File: config.mk
export PLATFORM = asap7
export DESIGN_NAME = hssaer_tx_arbiter
export DESIGN_NICKNAME = d
export VERILOG_FILES = /design/src/rtl/hssaer_pkg.sv /design/src/rtl/hssaer_rr_pick.sv /design/src/rtl/hssaer_tx_arbiter.sv
export SDC_FILE = /design/constraint.sdc
export NUM_CORES = 1
export LEC_CHECK = 0
export BUFFER_PORTS_ARGS = -buffer_cell BUFx2_ASAP7_75t_R
export CORE_UTILIZATION = 40
export CORNER = TC
export CTS_CLUSTER_SIZE = 14
export DETAILED_ROUTE_END_ITERATION = 12
export PLACE_DENSITY_LB_ADDON = 0.25
export SLEW_MARGIN = 20
export SYNTH_ARGS = -nofsm -noshare
export SYNTH_HDL_FRONTEND = slang
export SYNTH_SLANG_ARGS = --single-unit
File: constraint.sdc
# times in ps, capacitances in fF
create_clock -name clkp -period 360 [get_ports clkp]
set_clock_uncertainty 10 [all_clocks]
set_input_delay 72 -clock clkp [delete_from_list [all_inputs] [get_ports clkp]]
set_output_delay 72 -clock clkp [all_outputs]
set_load 5 [all_outputs]
File: src/rtl/hssaer_pkg.sv
// hssaer_pkg: constants and types shared by the HSSAER transmit-side arbiter.
//   HSSAER_DSIZE / HSSAER_IDW / HSSAER_NCH / HSSAER_KA_PERIOD : defaults
//   HSSAER_TAG_MSB / HSSAER_TAG_LSB : position of the channel tag in tx_ae
//   out_state_t : output register state (EMPTY / FULL)
//   next_ptr()  : round-robin pointer advance with wrap at nch-1
package hssaer_pkg;

  localparam int HSSAER_DSIZE     = 8;
  localparam int HSSAER_IDW       = 2;
  localparam int HSSAER_NCH       = 4;
  localparam int HSSAER_KA_PERIOD = 1024;

  // The tag sits in the MSBs of the merged event; payload fills the rest.
  localparam int HSSAER_TAG_MSB = HSSAER_DSIZE - 1;
  localparam int HSSAER_TAG_LSB = HSSAER_DSIZE - HSSAER_IDW;

  typedef enum logic {
    OUT_EMPTY = 1'b0,
    OUT_FULL  = 1'b1
  } out_state_t;

  // Next search start after serving channel idx.
  function automatic int next_ptr(input int idx, input int nch);
    return (idx == nch - 1) ? 0 : idx + 1;
  endfunction

endpackage

File: src/rtl/hssaer_rr_pick.sv
// hssaer_rr_pick: combinational rotate-priority picker.
// Scans channels starting at ptr, upward, wrapping NCH-1 -> 0, and returns the
// first channel whose req and en are both high.
//   req    in  NCH  request vector
//   en     in  NCH  enable mask (disabled channels never win)
//   ptr    in  IDW  first channel to consider (must be < NCH)
//   onehot out NCH  one-hot winner, all zero if none
//   idx    out IDW  binary winner index, 0 if none
//   any    out 1    a winner exists
module hssaer_rr_pick #(
  parameter int NCH = 4,
  parameter int IDW = 2
) (
  input  logic [NCH-1:0] req,
  input  logic [NCH-1:0] en,
  input  logic [IDW-1:0] ptr,
  output logic [NCH-1:0] onehot,
  output logic [IDW-1:0] idx,
  output logic           any
);

  always_comb begin
    logic [IDW:0]   sum;
    logic [IDW-1:0] c;
    onehot = '0;
    idx    = '0;
    any    = 1'b0;
    sum    = '0;
    c      = '0;
    for (int k = 0; k < NCH; k++) begin
      // One extra bit holds ptr+k before the wrap back into 0..NCH-1.
      sum = {1'b0, ptr} + (IDW+1)'(k);
      if (sum >= (IDW+1)'(NCH)) sum = sum - (IDW+1)'(NCH);
      c = sum[IDW-1:0];
      if (!any && req[c] && en[c]) begin
        any       = 1'b1;
        onehot[c] = 1'b1;
        idx       = c;
      end
    end
  end

endmodule

File: src/rtl/hssaer_tx_arbiter.sv
// hssaer_tx_arbiter: round-robin merge of NCH AER sources onto one HSSAER
// serial transmitter. Each granted event is tagged with its channel index in
// the MSBs and held in a one-entry output register.
//
// Handshake (both sides): a transfer happens at a rising clkp edge where
// src_rdy and dst_rdy are both high; a source holds data and src_rdy until
// accepted. The output register is EMPTY (tx_src_rdy=0) or FULL
// (tx_src_rdy=1); a load only happens from EMPTY, so ch_dst_rdy never depends
// combinationally on tx_dst_rdy. tx_src_rdy is the registered FSM state.
//
// Optional feature macro: HSSAER_TXARB_KEEPALIVE_EN enables the idle timer
// that pulses keepalive after KA_PERIOD idle cycles; otherwise keepalive = 0.
//
// Ports:
//   clkp        in  1               clock, rising edge
//   _rst        in  1               asynchronous active-low reset
//   ch_ae       in  NCH*(DSIZE-IDW) channel payloads, channel i at [i*CW +: CW]
//   ch_src_rdy  in  NCH             channel event valid
//   ch_dst_rdy  out NCH             channel event accepted this edge
//   ch_en       in  NCH             channel enable mask
//   tx_ae       out DSIZE           merged event {tag, payload}
//   tx_src_rdy  out 1               tx_ae valid
//   tx_dst_rdy  in  1               transmitter ready
//   keepalive   out 1               one-cycle keepalive request
//   grant_id    out IDW             tag of the last loaded channel
module hssaer_tx_arbiter
  import hssaer_pkg::*;
#(
  parameter int DSIZE     = HSSAER_DSIZE,
  parameter int IDW       = HSSAER_IDW,
  parameter int NCH       = HSSAER_NCH,
  parameter int KA_PERIOD = HSSAER_KA_PERIOD
) (
  input  logic                       clkp,
  input  logic                       _rst,
  input  logic [NCH*(DSIZE-IDW)-1:0] ch_ae,
  input  logic [NCH-1:0]             ch_src_rdy,
  output logic [NCH-1:0]             ch_dst_rdy,
  input  logic [NCH-1:0]             ch_en,
  output logic [DSIZE-1:0]           tx_ae,
  output logic                       tx_src_rdy,
  input  logic                       tx_dst_rdy,
  output logic                       keepalive,
  output logic [IDW-1:0]             grant_id
);

  localparam int CW = DSIZE - IDW;

  if (NCH < 2 || NCH > (1 << IDW) || KA_PERIOD < 2 || DSIZE <= IDW) begin : g_bad_cfg
    $error("hssaer_tx_arbiter: illegal parameter combination");
  end

  out_state_t     state, state_nxt;
  logic [IDW-1:0] rr_ptr;
  logic [IDW-1:0] pick_idx;
  logic [NCH-1:0] pick_onehot;
  logic           pick_any;
  logic           load;

  hssaer_rr_pick #(
    .NCH (NCH),
    .IDW (IDW)
  ) u_pick (
    .req    (ch_src_rdy),
    .en     (ch_en),
    .ptr    (rr_ptr),
    .onehot (pick_onehot),
    .idx    (pick_idx),
    .any    (pick_any)
  );

  always_ff @(posedge clkp or negedge _rst) begin
    if (!_rst) state <= OUT_EMPTY;
    else       state <= state_nxt;
  end

  always_comb begin
    state_nxt  = state;
    ch_dst_rdy = '0;
    load       = 1'b0;
    case (state)
      OUT_EMPTY: begin
        // Acknowledge is suppressed while reset is asserted so no source sees
        // a handshake that the register will not capture.
        if (pick_any && _rst) begin
          ch_dst_rdy = pick_onehot;
          load       = 1'b1;
          state_nxt  = OUT_FULL;
        end
      end
      OUT_FULL: begin
        if (tx_dst_rdy) state_nxt = OUT_EMPTY;
      end
      default: state_nxt = OUT_EMPTY;
    endcase
  end

  assign tx_src_rdy = (state == OUT_FULL);

  always_ff @(posedge clkp or negedge _rst) begin
    if (!_rst) begin
      tx_ae    <= '0;
      grant_id <= '0;
      rr_ptr   <= '0;
    end else if (load) begin
      tx_ae    <= {pick_idx, ch_ae[int'(pick_idx)*CW +: CW]};
      grant_id <= pick_idx;
      rr_ptr   <= IDW'(next_ptr(int'(pick_idx), NCH));
    end
  end

`ifdef HSSAER_TXARB_KEEPALIVE_EN
  localparam int KAW = $clog2(KA_PERIOD);

  logic [KAW-1:0] ka_cnt;
  logic           ka_pulse;

  // Counts only idle EMPTY cycles; holds while FULL, clears on any load.
  always_ff @(posedge clkp or negedge _rst) begin
    if (!_rst) begin
      ka_cnt   <= '0;
      ka_pulse <= 1'b0;
    end else begin
      ka_pulse <= 1'b0;
      if (load) begin
        ka_cnt <= '0;
      end else if (state == OUT_EMPTY) begin
        if (ka_cnt == KAW'(KA_PERIOD - 1)) begin
          ka_cnt   <= '0;
          ka_pulse <= 1'b1;
        end else begin
          ka_cnt <= ka_cnt + 1'b1;
        end
      end
    end
  end

  assign keepalive = ka_pulse;
`else
  assign keepalive = 1'b0;
`endif

endmodule
==> summary.log, run 1 <==
[place] count of port buffers added during placement 49
[worst_hold_path] worst min-delay path endpoint tx_src_rdy$_DFF_PN0_
[critical_path] Worst R2R Start rr_ptr[1]$_DFFE_PN0P_
[yosys] total of warnings raised by yosys 1
[floorplanning] number of placement rows 21
[floorplanning] total core area 33.7 sq um
[sta] final total negative setup slack 0 ps
[power] total power 230 uW
[cts] CTS clock-pin slew for the worst setup and hold paths 19 ps
[global_routing] vias in the first global route 1,261
[floorplanning] I/O Pins 51
[layout] n_diodes 0
[critical_path] nature of the critical path endpoint primary output
[place] Routability Congestion 0.484
[detailed_routing] Final Routed Wirelength 334 um
[yosys] cell type contributing the most total cell area after synthesis DFFASRHQNx1
[sta] final setup violation count 0
[worst_hold_path] HP Start tx_dst_rdy
[detailed_routing] 1st-pass router iterations 2
[power] Int Pwr 131 uW
[power] Flop pwr share 0.279
[yosys] Avg Synthesized Cell Area 0.133 sq um
[yosys] share of synthesized flip-flops with an asynchronous set or reset 1.00
[yosys] Yosys reg bits 11
[critical_path] reg2reg end tx_ae[1]$_DFFE_PN0P_
[cts] total CTS buffers 3
[power] part of the power in combinational logic 0.622
[place] count of placed standard cells including taps 205
[critical_path] Max stage delay cell, worst path DFFASRHQNx1
[detailed_routing] vias per std cell 5.98
[critical_path] largest incremental delay on the critical path 78 ps
[detailed_routing] via total after detailed routing 1,286
[sta] Final Hold Violating Endpoints 0
[floorplanning] DIE HEIGHT 8.01 um
[sta] final critical-path required period 350 ps
[power] Switching Power 98.8 uW
[power] worst voltage drop across the vdd grid 0.00272 V
[layout] Post-Layout Inst Area 20.1 sq um
[global_routing] Tot GR Track Use 0.0643
[cts] number of H-tree levels 1
[detailed_routing] initial detailed-routing violation count 19
[detailed_routing] per-cell routed wire length 1.55 um
[yosys] sequential element share of the synthesized area 0.288
[cts] worst skew pair latency 39 ps
[sta] unrepaired setup endpoints after global routing false
[critical_path] WP buf/inv 1
[power] Pwr per Cell Area 11,500 nW/um^2
[sta] number of max-slew violations in the final report 0
[power] switching power as a share of total power 0.429
[sta] slew at the pin with the worst max-slew slack 55.1 ps
[critical_path] arrival time of the worst setup path 268 ps
[critical_path] CP Max Fanout 4
[global_routing] wire length of the first global-routing pass 548 um
[critical_path] R2R cell count 7
[global_routing] final global-route overflow total 0
[yosys] largest cells by area after synthesis DFFASRHQNx1 (29%), AND2x2 (6.7%), AO221x2 (6.7%)
[layout] area growth from synthesis to final layout 38.8%
[floorplanning] die width 8.01 um
[floorplanning] overall die area 64.2 sq um
[job] count of max-cap constraint violations 0
[yosys] flip-flop cell with the highest count after synthesis DFFASRHQNx1
[cts] TritonCTS clock tree done
[critical_path] Critical Path, Cell by Cell NAND2x1, OA222x2, AND4x2, AND3x1, BUFx3
[place] area after detailed placement 19.1 sq um
[detailed_routing] DRT antenna net count 0
[critical_path] worst setup path class reg2out
[cts] buffers from clock root to sink, at most 2
[cts] root buf cell BUFx2
[power] leakage dissipation 15.0 nW
[yosys] gate count of the mapped netlist 109
[cts] CTS hold repair buffers 0
[yosys] cell area after synthesis 14.5 sq um
[global_routing] largest net degree at the start of global routing 19
[layout] layout cell share with drive strength beyond 1 0.601
[cts] clock sink count 11
[critical_path] required time reported for the critical path endpoint 278 ps
[yosys] Distinct cells, synth 29
[power] share of total power in the clock network 0.099
[place] HPWL Detailed 279 um
[critical_path] kind of launch point of the worst setup path flip-flop
[yosys] area fraction of the dominant cell type after synthesis 0.288
[critical_path] reg-to-reg slack, setup 65 ps
[worst_hold_path] worst hold path type in2reg
[sta] worst slew slack as a fraction of its limit 0.828
[detailed_routing] remaining design rule violation count 0
[critical_path] kind of cell with the highest combined delay on the critical path simple AND/OR/NAND/NOR gates
[layout] total number of nets in the final design 209
[sta] peak clock frequency supported by timing 2850 MHz
[layout] filler-free cell count of the finished design 215
[outcome] result of the run completed
[worst_hold_path] Hold Path Stages 2
[sta] share of the cycle needed by the critical path after routing 0.973
[floorplanning] Initial Util 0.429
## worst max path at each step
stage / start / depth (start not counted) / to / slack [ps]
after floorplan: rr_ptr[1]$_DFFE_PN0P_ / 6 / ch_dst_rdy[3] / 14
after global placement: ch_src_rdy[0] / 6 / ch_dst_rdy[3] / 20
after detailed placement: ch_src_rdy[0] / 6 / ch_dst_rdy[3] / 16
after CTS: rr_ptr[0]$_DFFE_PN0P_ / 6 / ch_dst_rdy[3] / 3
after global routing: rr_ptr[0]$_DFFE_PN0P_ / 6 / ch_dst_rdy[3] / 2
final: rr_ptr[1]$_DFFE_PN0P_ / 5 / ch_dst_rdy[3] / 10
## sequential cells by signal (all words and copies together), names as in the netlist
name        flops
tx_src_rdy      1
rr_ptr          2
tx_ae           7
grant_id        1
## cells in the mapped netlist, types with 2 or more instances
| cell type | n |
|---|---|
| AOI21x1 | 8 |
| BUFx3 | 2 |
| AO21x1 | 9 |
| OA21x2 | 2 |
| DFFASRHQNx1 | 11 |
| OAI21x1 | 3 |
| NAND2x1 | 4 |
| BUFx2 | 5 |
| OR3x1 | 3 |
| AO22x1 | 2 |
| OA211x2 | 7 |
| AO221x2 | 6 |
| BUFx6f | 4 |
| AND3x1 | 3 |
| AO22x2 | 6 |
| INVx1 | 11 |
| AND2x2 | 11 |
## stage by stage
stage          worst slack, ps  hold WS [ps]   util
2_1_floorplan             13.9          40.8      -
3_3_place_gp              20.4          50.2  0.567
3_5_place_dp              15.6          51.3  0.567
4_1_cts                   2.53          29.6  0.586
5_1_grt                   1.53          28.0  0.596
6_report                  9.72          29.9  0.596
## power by group through the flow
| stage | logic, mW | clock network (mW) | registers [mW] |
|---|---|---|---|
| detailed placement | 0.130 | 0 | 0.0655 |
| finish | 0.143 | 0.0228 | 0.0642 |
| global placement | 0.129 | 0 | 0.0652 |
| CTS | 0.139 | 0.0230 | 0.0643 |
| global route | 0.150 | 0.0242 | 0.0650 |
| floorplan | 0.108 | 0 | 0.0644 |
## layout by cell type, fill, tap and decap left out, drive strengths merged, types with 2 or more instances in the layout
cell type / instances
AND2: 11
AND3: 3
AO21: 9
AO22: 8
AO221: 7
AOI21: 8
BUF: 65
DFFASRHQN: 11
INV: 11
NAND2: 4
OA21: 2
OA211: 7
OAI21: 3
OR3: 3
OR4: 2
TIEHI: 11
## kinds of logic after synthesis
logic type / count (synthesis) / synth area share
compound gates: 47 / 0.411
buf+inv: 22 / 0.111
flops: 11 / 0.288
other cells: 2 / 0.00605
simple gates: 27 / 0.183
## final cells by class
cell class	instances	area [sq um]
Fill cell	187	13.6
Multi-Input combinational cell	74	8.68
Timing Repair Buffer	61	4.69
Sequential cell	11	4.17
Tap cell	42	1.22
Tie cell	12	0.525
Inverter	11	0.496
Clock buffer	4	0.292
## metal layers
layer  wire [um]  part of all wire  global-route usage  vias up
M2           114              0.34               0.134      642
M7             0                 0                   0        -
M3           153              0.46               0.118      101
M6             0                 0                   0        0
M1             -                 -                   -      513
M5            30             0.090              0.0454        0
M4            35              0.10              0.0214       30
## repair_timing
item	in CTS	in global routing
endpoints found under the setup margin	2	2
resized for setup	4	2
setup buffers	3	3
pin swaps	1	2
No activity file was read; power rests on OpenSTA's default activity.
==> run 2: changes to the inputs <==
MAX_ROUTING_LAYER = M5   (was not set)
==> summary.log, run 2 (synthesis gave the netlist of run 1 again) <==
[detailed_routing] wl on M2 123 um
[detailed_routing] vias per std cell 5.89
[floorplanning] DIE HEIGHT 8.01 um
[sta] final total negative setup slack 0 ps
[outcome] result of the run completed
[power] worst voltage drop across the vdd grid 0.00274 V
[cts] CTS clock-pin slew for the worst setup and hold paths 20 ps
[detailed_routing] 1st-pass router iterations 2
[critical_path] reg-to-reg slack, setup 66 ps
[floorplanning] I/O Pins 51
[critical_path] largest incremental delay on the critical path 62 ps
[cts] worst skew pair latency 40 ps
[job] count of max-cap constraint violations 0
[detailed_routing] via total after detailed routing 1,267
[sta] worst slew slack as a fraction of its limit 0.825
[critical_path] CP Max Fanout 7
[sta] final critical-path required period 351 ps
[layout] Reg with most FFs tx_ae
[detailed_routing] initial detailed-routing violation count 33
[layout] area of combinational cells with multiple inputs 8.68 sq um
[detailed_routing] remaining design rule violation count 0
[place] HPWL Detailed 276 um
[worst_hold_path] worst min-delay path endpoint tx_src_rdy$_DFF_PN0_
[cts] number of H-tree levels 1
[critical_path] R2R cell count 8
[critical_path] Critical Path, Cell by Cell BUFx6f, NAND2x2, OA222x2, AND4x2, AND3x1, BUFx3
[detailed_routing] DRT antenna net count 0
[place] count of placed standard cells including taps 205
[cts] clock sink count 11
[sta] share of the cycle needed by the critical path after routing 0.975
[cts] total CTS buffers 3
[cts] TritonCTS clock tree done
[place] area after detailed placement 19.1 sq um
[layout] max reg flops 7
[worst_hold_path] worst hold path type in2reg
[worst_hold_path] Hold Path Stages 2
[floorplanning] overall die area 64.2 sq um
[sta] peak clock frequency supported by timing 2850 MHz
[place] count of port buffers added during placement 49
[layout] layout cell share with drive strength beyond 1 0.607
[critical_path] required time reported for the critical path endpoint 278 ps
[critical_path] worst setup path class reg2out
[global_routing] Tot GR Track Use 0.0819
[critical_path] nature of the critical path endpoint primary output
[global_routing] vias in the first global route 1,260
[critical_path] kind of cell with the highest combined delay on the critical path simple AND/OR/NAND/NOR gates
[worst_hold_path] HP Start tx_dst_rdy
[critical_path] WP buf/inv 2
[layout] final core utilization 0.598
[global_routing] largest net degree at the start of global routing 19
[layout] leading cell type in the layout, fill and taps excluded BUFx2
[detailed_routing] M3 layer wire length in the routed design 152 um
[cts] buffers from clock root to sink, at most 2
[critical_path] arrival time of the worst setup path 269 ps
[sta] slew at the pin with the worst max-slew slack 56.0 ps
[global_routing] wire length of the first global-routing pass 538 um
[power] Pwr per Cell Area 11,600 nW/um^2
[layout] largest registers tx_ae: 7 flops, rr_ptr: 2 flops
[layout] total number of nets in the final design 209
[detailed_routing] M4 Routed Length 22 um
[layout] area growth from synthesis to final layout 39.2%
[critical_path] kind of launch point of the worst setup path flip-flop
[layout] filler-free cell count of the finished design 215
[global_routing] final global-route overflow total 0
[critical_path] Worst R2R Start rr_ptr[0]$_DFFE_PN0P_
[floorplanning] total core area 33.7 sq um
[layout] area occupied by registers 4.17 sq um
[floorplanning] number of placement rows 21
[sta] Final Hold Violating Endpoints 0
[critical_path] Max stage delay cell, worst path DFFASRHQNx1
[sta] number of max-slew violations in the final report 0
[cts] CTS hold repair buffers 0
[place] Routability Congestion 0.543
[sta] unrepaired setup endpoints after global routing false
[detailed_routing] top routing layer in use M5
[power] leakage dissipation 15.0 nW
[sta] final setup violation count 0
[layout] Post-Layout Inst Area 20.1 sq um
[detailed_routing] per-cell routed wire length 1.52 um
[layout] FILL cells 203
[layout] top library cells by usage in the layout, fill and taps aside BUFx2 (52), AND2x2 (11), DFFASRHQNx1 (11), TIEHIx1 (11), BUFx3 (11)
[cts] root buf cell BUFx2
[floorplanning] Initial Util 0.429
[detailed_routing] Final Routed Wirelength 326 um
[floorplanning] die width 8.01 um
[critical_path] reg2reg end tx_ae[3]$_DFFE_PN0P_
[layout] n_diodes 0
run 2: changes by cell type in the layout (fill, tap and decap cells not counted):
cell and delta:
BUFx3 -1, OR2x6 -1, OR2x4 +1, BUFx6f +1, NAND2x1 -1, NAND2x2 +1
run 2: worst max-delay path by stage:
stage / from / end / slack [ps] / depth (start not counted)
6_report: rr_ptr[0]$_DFFE_PN0P_ / ch_dst_rdy[3] / 9 / 6
2_1_floorplan: rr_ptr[1]$_DFFE_PN0P_ / ch_dst_rdy[3] / 14 / 6
4_1_cts: rr_ptr[1]$_DFFE_PN0P_ / ch_dst_rdy[3] / 0.09 / 5
3_3_place_gp: ch_src_rdy[0] / ch_dst_rdy[3] / 20 / 6
3_5_place_dp: ch_src_rdy[0] / ch_dst_rdy[3] / 16 / 6
5_1_grt: rr_ptr[0]$_DFFE_PN0P_ / ch_dst_rdy[3] / 0.8 / 6
run 2: report_power, final:
group	internal, mW	switching [mW]
combinational	0.0687	0.0792
clock	0.0112	0.0117
sequential	0.0535	0.00867
run 2: repair_timing:
action                                  4_1_cts  5_1_grt
gates resized for setup                       2        3
pin swaps                                     1        3
endpoints found under the setup margin        2        2
setup buffers                                 3        3
run 2: layer usage:
metal,global-route usage,vias up
M7,-,-
M6,-,0
M5,0.0402,0
M4,0.0107,28
M3,0.122,88
M2,0.136,638
M1,-,513
run 2: worst register-to-register path: cells and delay by family (launching register included):
family	cells	stage delay (ps)
compound gates	4	116
buf+inv	3	76
flops	1	61
simple gates	1	14
run 2: metrics by stage:
stage,power [mW],hold WS (ps),setup slack (ps)
final,0.233,29.1,9.09
after global placement,0.194,50.2,20.3
after CTS,0.227,29.5,0.0947
after floorplan,0.172,40.8,13.9
after global routing,0.242,28.0,0.833
after detailed placement,0.195,51.4,16.4
run 2: layout make-up:
cell class | instances | share of cell area
clock buffers | 4 | 0.0145
inverters | 11 | 0.0246
multi-input cells | 74 | 0.431
flip-flops and latches | 11 | 0.207
well taps | 42 | 0.0608
tie cells | 12 | 0.0261
repair buffers | 61 | 0.236
==> run 3: changes to the inputs <==
PLACE_DENSITY = 0.68   (was not set)
PLACE_DENSITY_LB_ADDON = not set   (was 0.25)
==> summary.log, run 3 (synthesis gave the netlist of run 1 again) <==
[power] leakage dissipation 14.4 nW
[layout] leading cell type in the layout, fill and taps excluded BUFx2
[power] Flop pwr share 0.285
[critical_path] R2R cell count 7
[cts] TritonCTS clock tree done
[detailed_routing] 1st-pass router iterations 2
[power] switching power as a share of total power 0.432
[floorplanning] DIE HEIGHT 8.01 um
[worst_hold_path] Hold Path Stages 2
[detailed_routing] M4 Routed Length 26 um
[layout] Reg with most FFs tx_ae
[layout] Post-Layout Inst Area 19.7 sq um
[global_routing] final global-route overflow total 0
[sta] share of the cycle needed by the critical path after routing 0.974
[worst_hold_path] HP Start tx_dst_rdy
[detailed_routing] DRT antenna net count 0
[power] Switching Power 96.4 uW
[detailed_routing] Final Routed Wirelength 312 um
[cts] worst skew pair latency 39 ps
[critical_path] required time reported for the critical path endpoint 278 ps
[critical_path] reg-to-reg slack, setup 75 ps
[detailed_routing] via total after detailed routing 1,254
[power] share of total power in the clock network 0.101
[detailed_routing] per-cell routed wire length 1.47 um
[floorplanning] overall die area 64.2 sq um
[global_routing] largest net degree at the start of global routing 19
[sta] worst setup slack after layout 9.28 ps
[global_routing] vias in the first global route 1,172
[worst_hold_path] worst hold path type in2reg
[place] HPWL Detailed 266 um
[sta] peak clock frequency supported by timing 2850 MHz
[sta] number of max-slew violations in the final report 0
[layout] final core utilization 0.586
[detailed_routing] M3 layer wire length in the routed design 127 um
[critical_path] Worst R2R Start rr_ptr[0]$_DFFE_PN0P_
[cts] buffers from clock root to sink, at most 2
[sta] final critical-path required period 351 ps
[layout] top library cells by usage in the layout, fill and taps aside BUFx2 (53), AND2x2 (11), DFFASRHQNx1 (11), TIEHIx1 (11), INVx1 (10)
[floorplanning] Initial Util 0.429
[sta] worst slew slack as a fraction of its limit 0.829
[layout] largest registers tx_ae: 7 flops, rr_ptr: 2 flops
[critical_path] arrival time of the worst setup path 269 ps
[critical_path] kind of launch point of the worst setup path flip-flop
[power] part of the power in combinational logic 0.613
[critical_path] CP Max Fanout 7
[place] Routability Congestion 0.564
[place] count of placed standard cells including taps 204
[critical_path] nature of the critical path endpoint primary output
[layout] total number of nets in the final design 206
[power] worst voltage drop across the vdd grid 0.00282 V
[detailed_routing] wl on M2 134 um
[floorplanning] total core area 33.7 sq um
[outcome] result of the run completed
[cts] CTS hold repair buffers 0
[job] count of max-cap constraint violations 0
[sta] final total negative setup slack 0 ps
[global_routing] wire length of the first global-routing pass 509 um
[critical_path] reg2reg end tx_ae[3]$_DFFE_PN0P_
[sta] unrepaired setup endpoints after global routing false
[layout] n_diodes 0
[cts] number of H-tree levels 1
[floorplanning] number of placement rows 21
[power] Int Pwr 127 uW
[detailed_routing] initial detailed-routing violation count 17
[cts] root buf cell BUFx2
[place] count of port buffers added during placement 49
[power] Pwr per Cell Area 11,300 nW/um^2
[detailed_routing] remaining design rule violation count 0
[layout] area growth from synthesis to final layout 36.4%
[power] total power 223 uW
[sta] Final Hold Slack 30.6 ps
[floorplanning] die width 8.01 um
[floorplanning] I/O Pins 51
[worst_hold_path] worst min-delay path endpoint tx_src_rdy$_DFF_PN0_
[sta] slew at the pin with the worst max-slew slack 54.6 ps
[layout] filler-free cell count of the finished design 212
[place] area after detailed placement 19.0 sq um
[sta] Final Hold Violating Endpoints 0
[place] worst slack, placed 21.7 ps
[layout] layout cell share with drive strength beyond 1 0.588
[cts] CTS clock-pin slew for the worst setup and hold paths 19 ps
[detailed_routing] top routing layer in use M5
[global_routing] Tot GR Track Use 0.0783
[detailed_routing] vias per std cell 5.92
[sta] final setup violation count 0
[critical_path] worst setup path class reg2out
[cts] total CTS buffers 3
[layout] max reg flops 7
[cts] clock sink count 11
[run 3: worst max-delay path by stage]
stage,start,to,slack (ps),cells past startpoint
finish,rr_ptr[0]$_DFFE_PN0P_,ch_dst_rdy[3],9,6
global route,rr_ptr[0]$_DFFE_PN0P_,ch_dst_rdy[3],0.4,6
CTS,rr_ptr[1]$_DFFE_PN0P_,ch_dst_rdy[3],3,5
detailed placement,ch_src_rdy[0],ch_dst_rdy[3],22,6
global placement,ch_src_rdy[0],ch_dst_rdy[3],24,6
floorplan,rr_ptr[1]$_DFFE_PN0P_,ch_dst_rdy[3],14,6
[run 3: repair_timing]
action                     CTS  global route
resized for setup            0             1
setup endpoints to repair    2             2
setup buffers                3             1
pin swaps                    0             1
[run 3: power by group through the flow]
stage	registers, mW	clock network (mW)	logic [mW]
floorplan	0.0644	0	0.108
global placement	0.0687	0	0.123
detailed placement	0.0691	0	0.124
CTS	0.0636	0.0232	0.136
global route	0.0646	0.0243	0.143
finish	0.0638	0.0227	0.137
[run 3: area by class of cell]
class / instances / area (sq um)
Fill cell: 201 / 14.0
Multi-Input combinational cell: 74 / 8.60
Timing Repair Buffer: 58 / 4.42
Sequential cell: 11 / 4.17
Tap cell: 42 / 1.22
Tie cell: 12 / 0.525
Inverter: 11 / 0.496
Clock buffer: 4 / 0.292
[run 3: critical path, cell delays in order, from the launching register on]
cell and delay [ps]:
DFFASRHQNx1 60, BUFx6f 24, NAND3x2 11, OA211x2 46
OR2x4 39, AND3x1 19, BUFx2 27
[run 3: layer usage]
layer,GRT usage,vias up
M7,-,-
M6,-,0
M5,0.0369,0
M4,0.0151,24
M3,0.101,82
M2,0.145,641
M1,-,507
